## src/rtl/display_pkg.sv

```systemverilog
// Shared constants for the display arbiter slice: pixel width, FSM encoding
// and the default burst length.
package display_pkg;

   localparam int RGB_W         = 24;
   localparam int BURST_LEN_DEF = 16;

   localparam logic [1:0] ST_IDLE = 2'd0;
   localparam logic [1:0] ST_GNT0 = 2'd1;
   localparam logic [1:0] ST_GNT1 = 2'd2;

   typedef logic [RGB_W-1:0] rgb_t;

   // One-hot grant vector for a state; IDLE (and any illegal code) maps to 2'b00.
   function automatic logic [1:0] state_grant(input logic [1:0] state);
      return {state == ST_GNT1, state == ST_GNT0};
   endfunction

endpackage

```

## src/rtl/display_rr_sel.sv

```systemverilog
// Grant decision for the two-source display arbiter: idle tie-break against
// the last grant, and burst-end / valid-drop rotation out of a grant.
module display_rr_sel
   import display_pkg::*;
(
   input  logic [1:0] state,
   input  logic       last_grant,
   input  logic       src0_valid,
   input  logic       src1_valid,
   input  logic       burst_end,
   output logic [1:0] next_state,
   output logic       grant_exit
);

   always_comb begin
      // NOTE: every output gets a default first so no path through the case infers a latch.
      next_state = state;
      grant_exit = 1'b0;
      case (state)
         ST_IDLE: begin
            if (src0_valid && src1_valid)
               next_state = last_grant ? ST_GNT0 : ST_GNT1;
            else if (src0_valid)
               next_state = ST_GNT0;
            else if (src1_valid)
               next_state = ST_GNT1;
         end
         ST_GNT0: begin
            if (burst_end || !src0_valid) begin
               grant_exit = 1'b1;
               if (src1_valid)       next_state = ST_GNT1;
               else if (!src0_valid) next_state = ST_IDLE;
               else                  next_state = ST_GNT0;
            end
         end
         ST_GNT1: begin
            if (burst_end || !src1_valid) begin
               grant_exit = 1'b1;
               if (src0_valid)       next_state = ST_GNT0;
               else if (!src1_valid) next_state = ST_IDLE;
               else                  next_state = ST_GNT1;
            end
         end
         default: next_state = ST_IDLE;
      endcase
   end

endmodule

```

## src/rtl/display_arbiter.sv

```systemverilog
// Two-source pixel arbiter in front of the display driver: bounded bursts,
// round-robin rotation, one-deep output register and per-source pixel counters.
module display_arbiter
   import display_pkg::*;
#(
   parameter int BURST_LEN = BURST_LEN_DEF,
   parameter int CNT_W     = 16
) (
   input  logic             clk,
   input  logic             rst,
   input  logic [RGB_W-1:0] src0_rgb,
   input  logic [RGB_W-1:0] src1_rgb,
   input  logic             src0_valid,
   input  logic             src1_valid,
   output logic             src0_ready,
   output logic             src1_ready,
   output logic [RGB_W-1:0] drv_rgb,
   output logic             drv_valid,
   input  logic             drv_ready,
   output logic [1:0]       grant,
   output logic [CNT_W-1:0] cnt0,
   output logic [CNT_W-1:0] cnt1,
   output logic             busy
);

   logic [1:0] state;
   logic [1:0] next_state;
   logic       last_grant;
   logic       grant_exit;
   logic [7:0] burst_cnt;
   logic       accept_ok;
   logic       xfer0;
   logic       xfer1;
   logic       burst_end;

   // Only new acceptance waits on the driver; a held pixel never blocks rotation.
   assign accept_ok  = !rst && (!drv_valid || drv_ready);
   assign src0_ready = (state == ST_GNT0) && accept_ok;
   assign src1_ready = (state == ST_GNT1) && accept_ok;
   assign xfer0      = src0_valid && src0_ready;
   assign xfer1      = src1_valid && src1_ready;
   assign burst_end  = (xfer0 || xfer1) && (burst_cnt == 8'(BURST_LEN - 1));

   assign grant = state_grant(state);
   assign busy  = (state != ST_IDLE) || drv_valid;

   display_rr_sel u_rr_sel (
      .state      (state),
      .last_grant (last_grant),
      .src0_valid (src0_valid),
      .src1_valid (src1_valid),
      .burst_end  (burst_end),
      .next_state (next_state),
      .grant_exit (grant_exit)
   );

   always_ff @(posedge clk) begin
      // NOTE: sequential state uses non-blocking assignments so every register samples pre-edge values.
      if (rst) begin
         state      <= ST_IDLE;
         last_grant <= 1'b1;
         burst_cnt  <= '0;
      end else begin
         state <= next_state;
         if (grant_exit) last_grant <= (state == ST_GNT1);
         if (grant_exit || state == ST_IDLE)
            burst_cnt <= '0;
         else if (xfer0 || xfer1)
            burst_cnt <= burst_cnt + 1'b1;
      end
   end

   always_ff @(posedge clk) begin
      if (rst) begin
         drv_valid <= 1'b0;
         drv_rgb   <= '0;
      end else if (xfer0 || xfer1) begin
         drv_valid <= 1'b1;
         drv_rgb   <= xfer0 ? src0_rgb : src1_rgb;
      end else if (drv_ready) begin
         drv_valid <= 1'b0;
      end
   end

   always_ff @(posedge clk) begin
      if (rst) begin
         cnt0 <= '0;
         cnt1 <= '0;
      end else begin
         if (xfer0 && cnt0 != '1) cnt0 <= cnt0 + 1'b1;
         if (xfer1 && cnt1 != '1) cnt1 <= cnt1 + 1'b1;
      end
   end

endmodule

```

## config.mk

```make
export PLATFORM = ihp-sg13g2
export DESIGN_NAME = display_arbiter
export DESIGN_NICKNAME = d
export VERILOG_FILES = /design/src/rtl/display_pkg.sv /design/src/rtl/display_rr_sel.sv /design/src/rtl/display_arbiter.sv
export SDC_FILE = /design/constraint.sdc
export NUM_CORES = 1
export LEC_CHECK = 0
export BUFFER_PORTS_ARGS = -buffer_cell sg13g2_buf_1
export CAP_MARGIN = 20
export CORE_ASPECT_RATIO = 0.5
export CORE_MARGIN = 25
export CORE_UTILIZATION = 48
export CTS_CLUSTER_DIAMETER = 60
export DETAILED_ROUTE_END_ITERATION = 16
export GPL_ROUTABILITY_DRIVEN = 0
export PLACE_DENSITY = 0.78
export SYNTH_ARGS = -nofsm -noshare
export SYNTH_HDL_FRONTEND = slang
export SYNTH_SLANG_ARGS = --single-unit
```

## constraint.sdc

```tcl
create_clock -name clk -period 1.7 [get_ports clk]
set_input_delay 0.085 -clock clk [delete_from_list [all_inputs] [get_ports clk]]
set_output_delay 0.085 -clock clk [all_outputs]
set_load 0.005 [all_outputs]
```

## ihp-sg13g2_excerpts/config.mk

```make
# Some lines of ihp-sg13g2/config.mk
# A value set with ?= is a default, which the design's own settings replace.
export DONT_USE_CELLS += \
sg13g2_lgcp_1 \
sg13g2_sighold \
sg13g2_slgcp_1 \
sg13g2_dfrbp_2
export MIN_ROUTING_LAYER    ?= Metal2
export MAX_ROUTING_LAYER    ?= Metal5
```

## ihp-sg13g2_excerpts/tech.lef

```lef
# Some lines of ihp-sg13g2/lef/sg13g2_tech.lef
LAYER Metal1
  TYPE ROUTING ;
  DIRECTION HORIZONTAL ;
  PITCH 0.42 ;
  WIDTH 0.16 ;
END Metal1
LAYER Metal2
  TYPE ROUTING ;
  DIRECTION VERTICAL ;
  PITCH 0.48 ;
  WIDTH 0.20 ;
END Metal2
LAYER Metal3
  TYPE ROUTING ;
  DIRECTION HORIZONTAL ;
  PITCH 0.42 ;
  WIDTH 0.20 ;
END Metal3
LAYER Metal4
  TYPE ROUTING ;
  DIRECTION VERTICAL ;
  PITCH 0.48 ;
  WIDTH 0.20 ;
END Metal4
LAYER Metal5
  TYPE ROUTING ;
  DIRECTION HORIZONTAL ;
  PITCH 0.42 ;
  WIDTH 0.20 ;
END Metal5
# Some lines of ihp-sg13g2/lef/sg13g2_stdcell.lef
SITE CoreSite
  CLASS CORE ;
  SIZE 0.48 BY 3.78 ;
END CoreSite
```

## ihp-sg13g2_excerpts/setRC.tcl

```tcl
# Some lines of ihp-sg13g2/setRC.tcl
# kohm/um and pF/um, for estimates until the routed wires are extracted.
set_layer_rc -layer Metal2 -resistance 2.53519E-03 -capacitance 1.69121E-04
set_layer_rc -layer Metal3 -resistance 1.54329E-03 -capacitance 1.82832E-04
set_layer_rc -layer Metal4 -resistance 6.31424E-04 -capacitance 1.66454E-04
set_layer_rc -layer Metal5 -resistance 6.84051E-04 -capacitance 8.57431E-05
set_wire_rc -signal -resistance 2.07259E-03 -capacitance 1.73072E-04
set_wire_rc -clock -resistance 2.48603E-03 -capacitance 1.44812E-04
```

## ihp-sg13g2_excerpts/cells.lib

```liberty
/* Excerpt of the cell library that the flow read, with its values unchanged. Cells: for some kinds
   of gate, the type with the most total area after synthesis (run 1). Some cells of the worst setup
   path after synthesis (run 1) are included. Some of that path's arcs have their delay table, in
   full. Other cells, attributes and tables are omitted. */
/* ihp-sg13g2/lib/sg13g2_stdcell_typ_1p20V_25C.lib */
library (sg13g2_stdcell_typ_1p20V_25C) {
  delay_model : table_lookup;
  capacitive_load_unit (1,pf);
  leakage_power_unit : "1pW";
  time_unit : "1ns";
  voltage_unit : "1V";
  nom_temperature : 25;
  nom_voltage : 1.2;
  operating_conditions (sg13g2_stdcell_typ_1p20V_25C) {
    process : 1;
    temperature : 25;
    voltage : 1.2;
  }
  lu_table_template (TIMING_DELAY_7x7ds1) {
    variable_1 : input_net_transition;
    variable_2 : total_output_net_capacitance;
  }
  cell (sg13g2_a21oi_1) {
    area : 9.072;
    cell_leakage_power : 114.477;
    pin (Y) {
      direction : "output";
      function : "!((A1*A2)+B1)";
    }
    pin (A1) {
      direction : "input";
      capacitance : 0.00301392;
    }
    pin (A2) {
      direction : "input";
      capacitance : 0.00304949;
    }
    pin (B1) {
      direction : "input";
      capacitance : 0.00287829;
    }
  }
  cell (sg13g2_dfrbpq_1) {
    area : 48.9888;
    cell_leakage_power : 510.516;
    pin (Q) {
      direction : "output";
      function : "IQ";
    }
    pin (CLK) {
      direction : "input";
      capacitance : 0.00276968;
    }
    pin (D) {
      direction : "input";
      capacitance : 0.00141962;
    }
    pin (RESET_B) {
      direction : "input";
      capacitance : 0.00508666;
    }
    ff (IQ,IQN) {
      clear : "RESET_B'";
      clocked_on : "CLK";
      next_state : "D";
    }
  }
  cell (sg13g2_mux2_1) {
    area : 18.144;
    cell_leakage_power : 246.339;
    pin (X) {
      direction : "output";
      function : "(!S*A0)+(S*A1)";
    }
    pin (A0) {
      direction : "input";
      capacitance : 0.00278055;
    }
    pin (A1) {
      direction : "input";
      capacitance : 0.00288461;
    }
    pin (S) {
      direction : "input";
      capacitance : 0.00505031;
    }
  }
  cell (sg13g2_nand3b_1) {
    area : 12.7008;
    pin (Y) {
      direction : "output";
      function : "!(!A_N*B*C)";
      timing () {
        related_pin : "C";
        timing_sense : negative_unate;
        timing_type : combinational;
        cell_fall (TIMING_DELAY_7x7ds1) {
          index_1 ("0.0186, 0.0966, 0.174, 0.3294, 0.6408, 1.263, 2.5074");
          index_2 ("0.001, 0.0234, 0.039, 0.0648, 0.108, 0.18, 0.3");
          values ( \
            "0.0602347, 0.196311, 0.289526, 0.443685, 0.701302, 1.13078, 1.84671", \
            "0.0852217, 0.226951, 0.320666, 0.475036, 0.733121, 1.16292, 1.87931", \
            "0.10193, 0.253028, 0.347963, 0.502714, 0.761096, 1.19073, 1.90678", \
            "0.125252, 0.297875, 0.3982, 0.556315, 0.81563, 1.24579, 1.96327", \
            "0.156048, 0.372453, 0.48493, 0.655241, 0.923731, 1.35708, 2.07363", \
            "0.194118, 0.488339, 0.623842, 0.820704, 1.115, 1.57035, 2.29791", \
            "0.252543, 0.653643, 0.835225, 1.07949, 1.42691, 1.93549, 2.71271" \
          );
        }
      }
    }
    pin (A_N) {
      direction : "input";
      capacitance : 0.00222256;
    }
    pin (B) {
      direction : "input";
      capacitance : 0.00297309;
    }
    pin (C) {
      direction : "input";
      capacitance : 0.00298984;
    }
  }
  cell (sg13g2_nor2_1) {
    area : 7.2576;
    cell_leakage_power : 82.9235;
    pin (Y) {
      direction : "output";
      function : "!(A+B)";
    }
    pin (A) {
      direction : "input";
      capacitance : 0.00304068;
    }
    pin (B) {
      direction : "input";
      capacitance : 0.00291906;
    }
  }
  cell (sg13g2_o21ai_1) {
    area : 9.072;
    cell_leakage_power : 126.64;
    pin (Y) {
      direction : "output";
      function : "!((A1+A2)*B1)";
    }
    pin (A1) {
      direction : "input";
      capacitance : 0.00337155;
    }
    pin (A2) {
      direction : "input";
      capacitance : 0.0033406;
    }
    pin (B1) {
      direction : "input";
      capacitance : 0.00320963;
    }
  }
  cell (sg13g2_or4_1) {
    area : 14.5152;
    pin (X) {
      direction : "output";
      function : "(A+B+C+D)";
      timing () {
        related_pin : "C";
        timing_sense : positive_unate;
        timing_type : combinational;
        cell_fall (TIMING_DELAY_7x7ds1) {
          index_1 ("0.0186, 0.0966, 0.174, 0.3294, 0.6408, 1.263, 2.5074");
          index_2 ("0.001, 0.0234, 0.039, 0.0648, 0.108, 0.18, 0.3");
          values ( \
            "0.166238, 0.252877, 0.294672, 0.356589, 0.454799, 0.615515, 0.882243", \
            "0.191865, 0.279143, 0.320768, 0.382448, 0.481033, 0.642073, 0.908289", \
            "0.213231, 0.301363, 0.343039, 0.405562, 0.50387, 0.664672, 0.931329", \
            "0.247228, 0.338341, 0.380683, 0.443769, 0.542969, 0.704174, 0.971078", \
            "0.297217, 0.393971, 0.437515, 0.501449, 0.600507, 0.762731, 1.03029", \
            "0.365647, 0.474943, 0.520786, 0.586176, 0.686071, 0.84759, 1.11574", \
            "0.463388, 0.592386, 0.643482, 0.712625, 0.816076, 0.978397, 1.24595" \
          );
        }
      }
    }
    pin (A) {
      direction : "input";
      capacitance : 0.00258785;
    }
    pin (B) {
      direction : "input";
      capacitance : 0.00249715;
    }
    pin (C) {
      direction : "input";
      capacitance : 0.00246439;
    }
    pin (D) {
      direction : "input";
      capacitance : 0.00238229;
    }
  }
}
```

; After elaboration in Yosys (flattened, before gate mapping)
; Index checks and enable logic that the tools add are counted.
[word_totals]
regBits = 68
output_inout_bits = 62
wordCells = 59
[classes]
add_sub_neg = 3
eq_ne = 8
n_mux = 17
n_reduce_logical = 24
[op_table]
columns = op, count
row1 = $add 16x1->16 const B, 2
row2 = $ne 16x16->1 const B, 2
row3 = $mux 24, 1
row4 = $mux 2, 9
row5 = $logic_and 1x1->1, 9
row6 = $add 8x1->8 const B, 1
row7 = $eq 8x4->1 const B, 1
row8 = $logic_or 1x1->1, 6
row9 = $pmux 2 s3, 1
row10 = $mux 1, 5
row11 = $logic_not 1->1, 4
row12 = $ne 2x1->1 const B, 2
row13 = $ne 4x3->1 const B, 1
row14 = $reduce_bool 2->1, 2
row15 = $reduce_and 3->1, 1
row16 = $eq 2x1->1 const B, 1
row17 = $eq 2x2->1 const B, 1
row18 = $logic_not 2->1, 1
row19 = $pmux 1 s2, 1
row20 = $reduce_or 2->1, 1

; Logic depth before layout (Yosys ltp)
; Gate-level depths: netlist (run 1).
[depth]
depth_word = 12
depth_mapped = 9
mapped_depth_nobuf = 5

; Hierarchy
; From an unflattened synthesis (run 1), not the netlist that was laid out.
[hier_totals]
hier_cells = 396
area_unflattened_um2 = 6579.0
[modules_own_cells]
columns = mod, n_inst, cells_each, area_per_inst_um2
row1 = display_arbiter, 1, 377, 6375.8
row2 = display_rr_sel, 1, 19, 203.2

; Worst setup path before layout (run 1)
; No wires, ideal clock.
[synth_timing]
path_type = flip-flop to flip-flop
startpoint = register state[1]
endpoint = register cnt1[9]
setup_ps = 125
arrival_time_ps = 1049
slack_ps = 526
stages_incl_launch_ff = 9
synth_period_minus_slack_ps = 1174
path_cell_list = dfrbpq_1 > buf_8 > nand3b_1 > buf_2 > or4_1 > buf_2 > nor3_1 > and3_1 > nor3_1
[synth_between]
elab_chain_cells = 4
[synth_rtl]
columns = item, line
row1 = "start, declared", display_arbiter.sv:26  ; logic [1:0] state;
row2 = "start signal, assigned", display_arbiter.sv:64  ; state <= next_state;
row3 = $eq 2x2->1, display_arbiter.sv:39  ; assign src1_ready = (state == ST_GNT1) && accept_ok;
row4 = $logic_and 1x1->1, display_arbiter.sv:39
row5 = $logic_and 1x1->1, display_arbiter.sv:41  ; assign xfer1 = src1_valid && src1_ready;
row6 = $logic_and 1x1->1, display_arbiter.sv:91  ; if (xfer1 && cnt1 != '1) cnt1 <= cnt1 + 1'b1;
row7 = "end signal, assigned", display_arbiter.sv:91
row8 = "end, declared", display_arbiter.sv:22  ; output logic [CNT_W-1:0] cnt1,
; No other way between the ends.
; A chain may end at the register's enable or synchronous reset.

; Final worst setup path (run 1)
[layout_timing]
startpoint = register state[1]
endpoint = register drv_rgb[14]
[layout_between]
elab_chain_cells = 4
word_cells_on_any_way = 8
[layout_rtl]
columns = item, line
row1 = $eq 2x1->1 / $eq 2x2->1 (equally long branches), "display_arbiter.sv:38, display_arbiter.sv:39"
row2 = "$logic_and 1x1->1, on equally long branches", "display_arbiter.sv:38, display_arbiter.sv:39"
row3 = "$logic_and 1x1->1, on equally long branches", "display_arbiter.sv:40, display_arbiter.sv:41"
row4 = $mux 24 / $logic_or 1x1->1 (equally long branches), "display_arbiter.sv:79, display_arbiter.sv:77"
row5 = "end signal, assigned", display_arbiter.sv:79  ; drv_rgb <= xfer0 ? src0_rgb : src1_rgb;
row6 = "end, declared", display_arbiter.sv:17  ; output logic [RGB_W-1:0] drv_rgb,
; Parallel ways exist; a longest one is shown, timed or not.

; Use of the excerpt's cells after synthesis (run 1)
[synth_cells_by_type]
columns = cell, count, area_um2
row1 = dfrbpq_1, 68, 3331.2
row2 = nor2_1, 86, 624.2
row3 = mux2_1, 25, 453.6
row4 = o21ai_1, 32, 290.3
row5 = a21oi_1, 19, 172.4
row6 = nand3b_1, 3, 38.1
row7 = or4_1, 2, 29.0
row8 = types not in the excerpt (26), 179, 1814.3
row9 = all cells, 414, 6753.1

; Worst setup path after synthesis (run 1), arc by arc
; No wires, ideal clock.
[synth_launch]
path_type = flip-flop to flip-flop
launch_clock_arrival_ns = 0.0000
[synth_path_arcs]
columns = cell, arc, edges, input_slew_ns, fanout, load_pF, arc_delay_ns, t_out_ns
row1 = dfrbpq_1, CLK->Q, rise->rise, 0.0000, 1, 0.0087, 0.1698, 0.1698
row2 = buf_8, A->X, rise->rise, 0.0467, 10, 0.0275, 0.0799, 0.2497
row3 = nand3b_1, C->Y, rise->fall, 0.0284, 1, 0.0026, 0.0730, 0.3227
row4 = buf_2, A->X, fall->fall, 0.0498, 6, 0.0189, 0.0998, 0.4225
row5 = or4_1, C->X, fall->fall, 0.0424, 1, 0.0026, 0.1802, 0.6027
row6 = buf_2, A->X, fall->fall, 0.0410, 7, 0.0241, 0.1027, 0.7054
row7 = nor3_1, A->Y, fall->rise, 0.0496, 3, 0.0087, 0.1554, 0.8608
row8 = and3_1, C->X, rise->rise, 0.1526, 1, 0.0030, 0.1540, 1.0147
row9 = nor3_1, B->Y, rise->fall, 0.0339, 1, 0.0014, 0.0339, 1.0486
[synth_path_end]
arrival_time_ns = 1.0486
required_ns = 1.5745
slack_ns = 0.5259

==> results of run 1 <==
==> metrics by stage <==
stage                     worst slack [ps]  hold WS (ps)
after floorplan                      525.9         164.8
after global placement               322.1         288.6
after detailed placement             230.6         292.9
after CTS                            207.4         3.039
after global routing                 72.38         5.441
final                                182.6         11.84
==> cells in the final DEF (no fill, tap or decap), types with 8 or more instances in the layout <==
| cell | synthesis | routed |
|---|---|---|
| buf_1 | 15 | 142 |
| nor2_1 | 86 | 86 |
| dfrbpq_1 | 68 | 68 |
| tiehi | 1 | 68 |
| o21ai_1 | 32 | 32 |
| nor3_1 | 28 | 28 |
| mux2_1 | 25 | 25 |
| inv_1 | 12 | 24 |
| a21oi_1 | 19 | 19 |
| dlygate4sd3_1 | 0 | 17 |
| buf_16 | 0 | 16 |
| nand3_1 | 15 | 15 |
| nand2_1 | 14 | 14 |
| nand4_1 | 12 | 12 |
| and2_1 | 9 | 9 |
| xor2_1 | 9 | 9 |
| nor2b_1 | 8 | 8 |
==> state kept, by name (all words and copies together), names as in the netlist <==
| name | cells |
|---|---|
| burst_cnt | 8 |
| cnt1 | 16 |
| state | 2 |
| drv_rgb | 24 |
| drv_valid | 1 |
| last_grant | 1 |
| cnt0 | 16 |
==> layer usage <==
layer   part of all wire [%]  routed length, um
Metal2                    55               8719
Metal3                    42               6630
Metal4                   2.4                383
Metal5                     0                  0
==> worst max-delay path, cell delays in order, from the launching register on <==
cell	delay, ps
dfrbpq_1	220
nand3b_1	260
nor3_2	220
buf_8	140
buf_1	210
mux2_1	210
nor2_1	70
nor2_1	60
==> cell families after synthesis <==
group                     Yosys count
xor gates and xnor gates           16
AOI/OAI and AO/OA                  59
buffers and inverters              37
DFF                                68
and+or+nand+nor                   208
muxes                              25
other                               1
==> area by class of cell <==
cell class	count	area share [%]
clock inverters	12	0.7106
flip-flops and latches	68	36.24
inverters	12	0.7106
clock buffers	17	8.152
multi-input cells	308	33.83
tie cells	68	5.369
repair buffers	165	14.98
==> worst min path at each step <==
stage	start	to	slack (ps)
3_5_place_dp	src0_rgb[0]	drv_rgb[0]	290
4_1_cts	src0_rgb[20]	drv_rgb[20]	3
3_3_place_gp	src0_rgb[6]	drv_rgb[6]	290
6_report	src0_rgb[1]	drv_rgb[1]	10
5_1_grt	src0_rgb[5]	drv_rgb[5]	5
2_1_floorplan	src0_valid	state[1]	160
==> power groups by stage <==
stage	registers [uW]	logic (uW)	clock network (uW)
floorplan	2240	124	0
global placement	2240	199	0
detailed placement	2240	203	0
CTS	2220	229	2040
global route	2230	259	2120
finish	2230	231	2010
==> timing repair <==
| action | in CTS | in global routing |
|---|---|---|
| hold buffers | 17 | 0 |
| endpoints found under the hold margin | 17 | 0 |
| resized for setup | 0 | 0 |
==> flow_summary.toml, run 1 <==
[drt]
drt_iter0_markers = 208
drc = 0
routed_wl_um = 15730
ant_nets = 0
vias_per_cell = 5.400
vias = 3510
avgRoutedWirePerCell_um = 24.20
drt_first_pass_iters = 4

[logic_synthesis]
post_synth.cell_area_avg_sq_um = 16.31
synth_area_leaders = "dfrbpq_1 49%, nor2_1 9.2%, mux2_1 6.7%"
ys.flop_type = "dfrbpq_1"
yosysWarnings = 1
ys_types = 33
synth_xor_area_share_pct = 3.439
synth_comb_area_leader = "simple AND/OR/NAND/NOR gates"
synth_top_area_cell = "dfrbpq_1"
synthTopCellsByCount = "86 x nor2_1, 68 x dfrbpq_1, 32 x o21ai_1"
synth_compound_area_share_pct = 8.354
post-synth-top-count-cell = "nor2_1"
synth_top_area_share_pct = 49.33
yosysSeqAreaShare_pct = 49.33
synth_mux_area_share_pct = 6.717
synthSimpleGateAreaFrac_pct = 27.54
syn_inst = 414
netlist_area_sq_um = 6753
synth_seq_cells = 68

[sta]
drv_fanout = 1
skew_ps = 4.101
min_period_ps = 1517
slew_viol_final = 0
finalSetupTns_ps = 0
fin_crit_sh_pct = 89.26
setup_violations = 0
clock.fmax_mhz = 659.0
maxSlewHeadroom_pct = 81.84
tightest_slew_ps = 455.4
rsz0062_at_grt = "false"
hold_viol = 0

[grt]
metal4_usage_pct = 0
globalRouteTotalUtil_pct = 7.251
grt_pass1_vias = 3591
metal2_usage_pct = 18.85
grt_overflow = 0
grt-busiest-layer = "Metal2"
grt_pass1_wl_um = 24320
use_metal3_pct = 11.12
antenna_found_initial = 0
grt_max_degree = 17

[floorplanning]
coreArea_sq_um = 13260
die-width_um = 217.7
die-area_sq_um = 29150
floorplan.initialDensity_pct = 50.93
taps = 0
floorplan.rows = 21
die_h_um = 133.9
pin_count = 115

[power]
clock_power_share_pct = 45.0
p_comb_share_pct = 5.2
p_seq_share_pct = 49.8
swShare_pct = 16.24
ir_worst_vdd_mv = 5.887
p_int_uw = 3744
power_switching_uw = 726.1
power_density_nw_per_um2 = 486.3
leakage_uw = 0.3141
total_power_uw = 4470

[layout]
multiInputGateArea_sq_um = 3110
area_growth_pct = 36.11
diodes = 0
fin_nets = 693
regArea_sq_um = 3331
final_core_util_pct = 69.32
final_area_sq_um = 9192
drive_above_1_share_pct = 4.462
fill_cells = 623
finalNonFillerCells = 650

[worst_setup_path]
crit_end = "drv_rgb[14]"
worst_r2r_endpoint = "drv_rgb[14]"
worstSetupEndpointType = "flop"
crit_path_start = "state[1]"
path_class = "reg -> reg"
critPathLaunchType = "flop"
timing.rr.start = "state[1]"
crit_fanout = 8
ff2ff_setup_slack_ps = 180
cp.arrival_ps = 1690
rr_worst_depth = 7
required_ps = 1870

[outcome]
violations = "fanout limit"
outcome = "finished with violations"

[clock_network]
cts_buffers = 17
cts_sinks = 68
path_clk_slew_ps = 30
postCtsSetupRepairBufs = 0
cts_tree = "done"
clock_path_buffers = 2
h-tree-depth = 4
cts-root-buf = "buf_8"
clk_latency_ps = 290

[flow_run]
cap_viol_max_count = 0

[min_path]
hold_depth = 3
hold_class = "in -> reg"

[place]
portBuffers = 114
post_dp_cell_area_sq_um = 8099
dp_hpwl_um = 12200
place_inst = 604
Power figures use the tool's default switching activity.
==> run 2: changes to the inputs <==
- CORE_ASPECT_RATIO: 0.5 -> 1.4
- PLACE_DENSITY: 0.78 -> 0.75
==> flow_summary.toml, run 2 (synthesized netlist as in run 1, its figures left out) <==
[power]
p_comb_share_pct = 6.9
p_seq_share_pct = 60.5
leakage_uw = 0.3358
power_switching_uw = 617.7
swShare_pct = 16.82
clock_power_share_pct = 32.7
power_density_nw_per_um2 = 409.2
ir_worst_vdd_mv = 5.707
p_int_uw = 3055

[layout]
diodes = 0
top_regs = "drv_rgb x24, cnt0 x16, cnt1 x16"
regMostFlops = "drv_rgb"
layout_commonest_cell = "buf_1"
fin_nets = 699
finalNonFillerCells = 656
mostFrequentLayoutCells = "138 x buf_1, 86 x nor2_1, 68 x dfrbpq_1, 68 x tiehi, 32 x o21ai_1"
largest_register_ffs = 24
drive_above_1_share_pct = 4.573
area_growth_pct = 32.94

[drt]
drc = 0
avgRoutedWirePerCell_um = 25.33
vias_per_cell = 5.564
ant_nets = 0
drt_first_pass_iters = 4
drt_iter0_markers = 232
vias = 3650
routed_wl_um = 16620

[place]
portBuffers = 114
dp_hpwl_um = 12360
place_inst = 601

[worst_setup_path]
path_cells = "nand4_1, nor4_1, a21oi_1, xnor2_1, nor2_1"
path_class = "reg -> reg"
critPathMaxStageDelay_ps = 470
slowest_stage = "nor4_1"
crit_fanout = 7
critPathLaunchType = "flop"
cp.arrival_ps = 1670
worstSetupEndpointType = "flop"
required_ps = 1900

[outcome]
violations = "fanout limit"
outcome = "finished with violations"

[clock_network]
postCtsSetupRepairBufs = 0
path_clk_slew_ps = 30
cts_tree = "done"
cts-root-buf = "buf_4"
clock_path_buffers = 2
h-tree-depth = 4
cts_sinks = 68
clk_latency_ps = 330
cts_buffers = 17

[flow_run]
cap_viol_max_count = 0

[grt]
grt_pass1_vias = 3702
grt_max_degree = 17
grt_pass1_wl_um = 25240
globalRouteTotalUtil_pct = 7.954
grt_overflow = 0
antenna_found_initial = 0

[sta]
clock.fmax_mhz = 680.7
finalSetupTns_ps = 0
rsz0062_at_grt = "false"
hold_viol = 0
min_period_ps = 1469
tightest_slew_ps = 456.9
skew_ps = 5.552
fin_crit_sh_pct = 86.41
drv_fanout = 1
maxSlewHeadroom_pct = 81.78
slew_viol_final = 0
setup_violations = 0

[floorplanning]
die-area_sq_um = 28600
die-width_um = 150.2
coreArea_sq_um = 13520
taps = 0
floorplan.rows = 36
pin_count = 115
floorplan.initialDensity_pct = 49.95
die_h_um = 190.3

[min_path]
hold_class = "in -> reg"
run 2: power by group through the flow:
stage	combinational, uW	clock, uW	sequential [uW]
2_1_floorplan	124	0	2240
3_3_place_gp	201	0	2240
3_5_place_dp	205	0	2240
4_1_cts	244	1220	2220
5_1_grt	279	1280	2220
6_report	252	1200	2220
run 2: per-stage QoR:
stage | util (%) | total power (uW) | area (sq um) | hold slack [ps] | setup slack [ps]
after global routing | 66.40 | 3784 | 8978 | 24.86 | 76.46
after CTS | 66.40 | 3688 | 8978 | 28.28 | 268.1
after global placement | 59.88 | 2443 | 8096 | 289.1 | 313.1
final | 66.40 | 3673 | 8978 | 38.44 | 230.9
after detailed placement | 59.88 | 2448 | 8096 | 291.0 | 275.0
after floorplan | - | 2365 | 7239 | 164.8 | 525.9
run 2: metal layers:
metal / wire length [um] / GRT usage [%] / share of wire [%] / up-vias
Metal1: - / - / - / 1912
Metal2: 9078 / 20.72 / 55 / 1660
Metal3: 7103 / 11.89 / 43 / 78
Metal4: 435 / 0.07971 / 2.6 / 0
Metal5: 0 / 0 / 0 / -
run 2: worst paths after layout:
check / start / endpoint / slack (ps) / cells past startpoint
hold / removal: src1_rgb[3] / drv_rgb[3] / 40 / 4
setup / recovery: cnt1[8] / cnt1[0] / 230 / 5
setup reg to reg: cnt1[8] / cnt1[0] / 230 / 5
hold reg to reg: cnt1[15] / cnt1[15] / 310 / 2
run 2: worst max-delay path: cells and delay by family (launching register included):
| family | cells | cell delay, ps |
|---|---|---|
| AO/OA/AOI/OAI | 1 | 180 |
| AND/OR/NAND/NOR | 3 | 820 |
| flip-flops | 1 | 240 |
| XOR/XNOR | 1 | 120 |
run 2: final cells by class:
class,count,area [sq um]
timing repair buffer,171,1520
clock inverter,12,65.32
multi-input combinational,308,3110
fill,659,4543
inverter,12,65.32
sequential,68,3331
tie,68,493.5
clock buffer,17,391.9
run 2: what timing repair did:
item | 4_1_cts | 5_1_grt
hold endpoints to repair | 26 | 0
hold buffers | 26 | 0
resized for setup | 0 | 0
==> run 3: changes to the inputs <==
- ABC_AREA: unset -> 1
==> flow_summary.toml, run 3 <==
[power]
ir_worst_vdd_mv = 7.956
leakage_uw = 0.3311
power_density_nw_per_um2 = 477.7

[drt]
routed_wl_um = 16490
drc = 0
wl_metal3_um = 6051
vias = 3732
vias_per_cell = 5.126
dr_wl_metal4_um = 559
drt_iter0_markers = 257
avgRoutedWirePerCell_um = 22.65
drt-metal2-wl_um = 9876
ant_nets = 0
drt_first_pass_iters = 4

[sta]
min_period_ps = 1730
tightest_slew_ps = 218.5
drv_fanout = 1
maxSlewHeadroom_pct = 91.29
slew_viol_final = 0
fin_crit_sh_pct = 101.7
finalSetupTns_ps = -58.15
clock.fmax_mhz = 578.2
skew_ps = 4.832
hold_viol = 0
finalWorstSetupSlack_ps = -29.55
setup_violations = 4
rsz0062_at_grt = "true"

[logic_synthesis]
synth_top_area_cell = "dfrbpq_1"
synth_seq_cells = 68
synth_area_leaders = "dfrbpq_1 49%, nand3_1 7.8%, nand2b_1 6.7%"
synthTopCellsByCount = "68 x dfrbpq_1, 63 x nand2_1, 59 x nand3_1"
synth_top_area_share_pct = 48.60
netlist_area_sq_um = 6855
syn_inst = 461
yosysWarnings = 1
ys.flop_type = "dfrbpq_1"
ys_types = 31
yosysSeqAreaShare_pct = 48.60
post_synth.cell_area_avg_sq_um = 14.87
post-synth-top-count-cell = "dfrbpq_1"

[layout]
fin_nets = 771
regArea_sq_um = 3342
mostFrequentLayoutCells = "179 x buf_1, 68 x tiehi, 62 x dfrbpq_1, 59 x nand3_1, 51 x nand2b_1"
regMostFlops = "drv_rgb"
area_growth_pct = 39.89
final_area_sq_um = 9589
largest_register_ffs = 24
final_core_util_pct = 68.34
multiInputGateArea_sq_um = 3222
finalNonFillerCells = 728
top_regs = "drv_rgb x24, cnt0 x16, cnt1 x16"
fill_cells = 709
diodes = 0
drive_above_1_share_pct = 14.70
layout_commonest_cell = "buf_1"

[clock_network]
cts-root-buf = "buf_8"
cts_buffers = 17
clock_path_buffers = 2
clk_latency_ps = 300
path_clk_slew_ps = 30
cts_tree = "done"
h-tree-depth = 4
cts_sinks = 68

[grt]
metal4_usage_pct = 0.04734
grt_pass1_vias = 3547
antenna_found_initial = 0
use_metal3_pct = 9.743
grt_pass1_wl_um = 24480
grt_overflow = 0
grt_max_degree = 17
metal2_usage_pct = 22.76
globalRouteTotalUtil_pct = 7.786
grt-busiest-layer = "Metal2"

[floorplanning]
floorplan.initialDensity_pct = 48.86
die-area_sq_um = 28900
taps = 0
die_h_um = 191.4
floorplan.rows = 37
pin_count = 115
coreArea_sq_um = 14030
die-width_um = 151

[worst_setup_path]
path_class = "reg -> reg"
worstSetupEndpointType = "flop"
crit_fanout = 8
required_ps = 1870
critPathLaunchType = "flop"
cp.arrival_ps = 1900

[place]
dp_hpwl_um = 12700
post_dp_cell_area_sq_um = 8288
portBuffers = 114
pre_cts_ws_ps = -116.1
place_inst = 665

[flow_run]
cap_viol_max_count = 0

[outcome]
outcome = "finished with violations"
violations = "fanout limit, setup timing"

[min_path]
hold_class = "in -> reg"
==> run 3: cell types whose count changed in the layout (fill, tap and decap cells not counted), moves of 33 or more <==
cell,delta
nor2_1,-64
nand2b_1,+48
nand3_1,+44
buf_1,+41
nand2_1,+33
==> run 3: routing by layer <==
| metal | vias up | part of all wire, % |
|---|---|---|
| Metal1 | 2020 | - |
| Metal2 | 1602 | 60 |
| Metal3 | 110 | 37 |
| Metal4 | 0 | 3.4 |
| Metal5 | - | 0 |
==> run 3: cell type report <==
class / count / share of cell area, %
Clock buffer: 17 / 7.815
Clock inverter: 12 / 0.6812
Inverter: 31 / 2.044
Multi-Input combinational cell: 338 / 33.60
Sequential cell: 68 / 34.85
Tie cell: 68 / 5.147
Timing Repair Buffer: 194 / 15.86
==> run 3: power by group <==
group | total [uW] | internal, uW | switching (uW)
Clock | 2020 | 1430 | 593
Combinational | 308 | 128 | 179
Sequential | 2250 | 2230 | 21.1
Total | 4580 | 3790 | 793
==> run 3: timing repair <==
action	4_1_cts	5_1_grt
gates resized for setup	5	47
setup endpoints to repair	17	48
hold buffers	1	1
endpoints found under the hold margin	1	1
cloned	0	0
pin swaps	0	18
setup buffers	12	21
==> run 3: worst max-delay path: stages, from the launching register on <==
cell and delay [ps]:
dfrbpq_1 180, nand2_2 60, nor2_2 90, nand2_2 70
nor2b_2 70, nand2_2 60, nor2b_2 70, nand2_2 70
nor2_2 90, nand3_1 120, buf_1 110, nor2b_2 60
nand4_1 130, buf_2 120, nand2_2 90, buf_1 110
nand2_2 50, a21oi_2 50
==> run 3: path summary, 6_finish.rpt <==
check        depth (start not counted)  slack [ps]         start           to
max                                 17         -30       cnt1[0]     cnt1[10]
min                                  3          20  src0_rgb[22]  drv_rgb[22]
max reg2reg                         17         -30       cnt1[0]     cnt1[10]
min reg2reg                          2         300   drv_rgb[15]  drv_rgb[15]
==> run 3: cells by family after synthesis <==
family                 count (synthesis)  synth area share, %
AND/OR/NAND/NOR                      261                33.38
flip-flops                            68                48.60
AO/OA/AOI/OAI                         60                8.337
buffers and inverters                 54                5.982
XOR/XNOR                              17                3.600
other                                  1               0.1059
==> run 3: metrics by stage <==
step / hold slack [ps] / total power (uW)
after floorplan: 203.4 / 2443
after global placement: 271.6 / 2546
after detailed placement: 275.4 / 2556
after CTS: 4.673 / 4587
after global routing: 8.204 / 4724
final: 15.73 / 4581
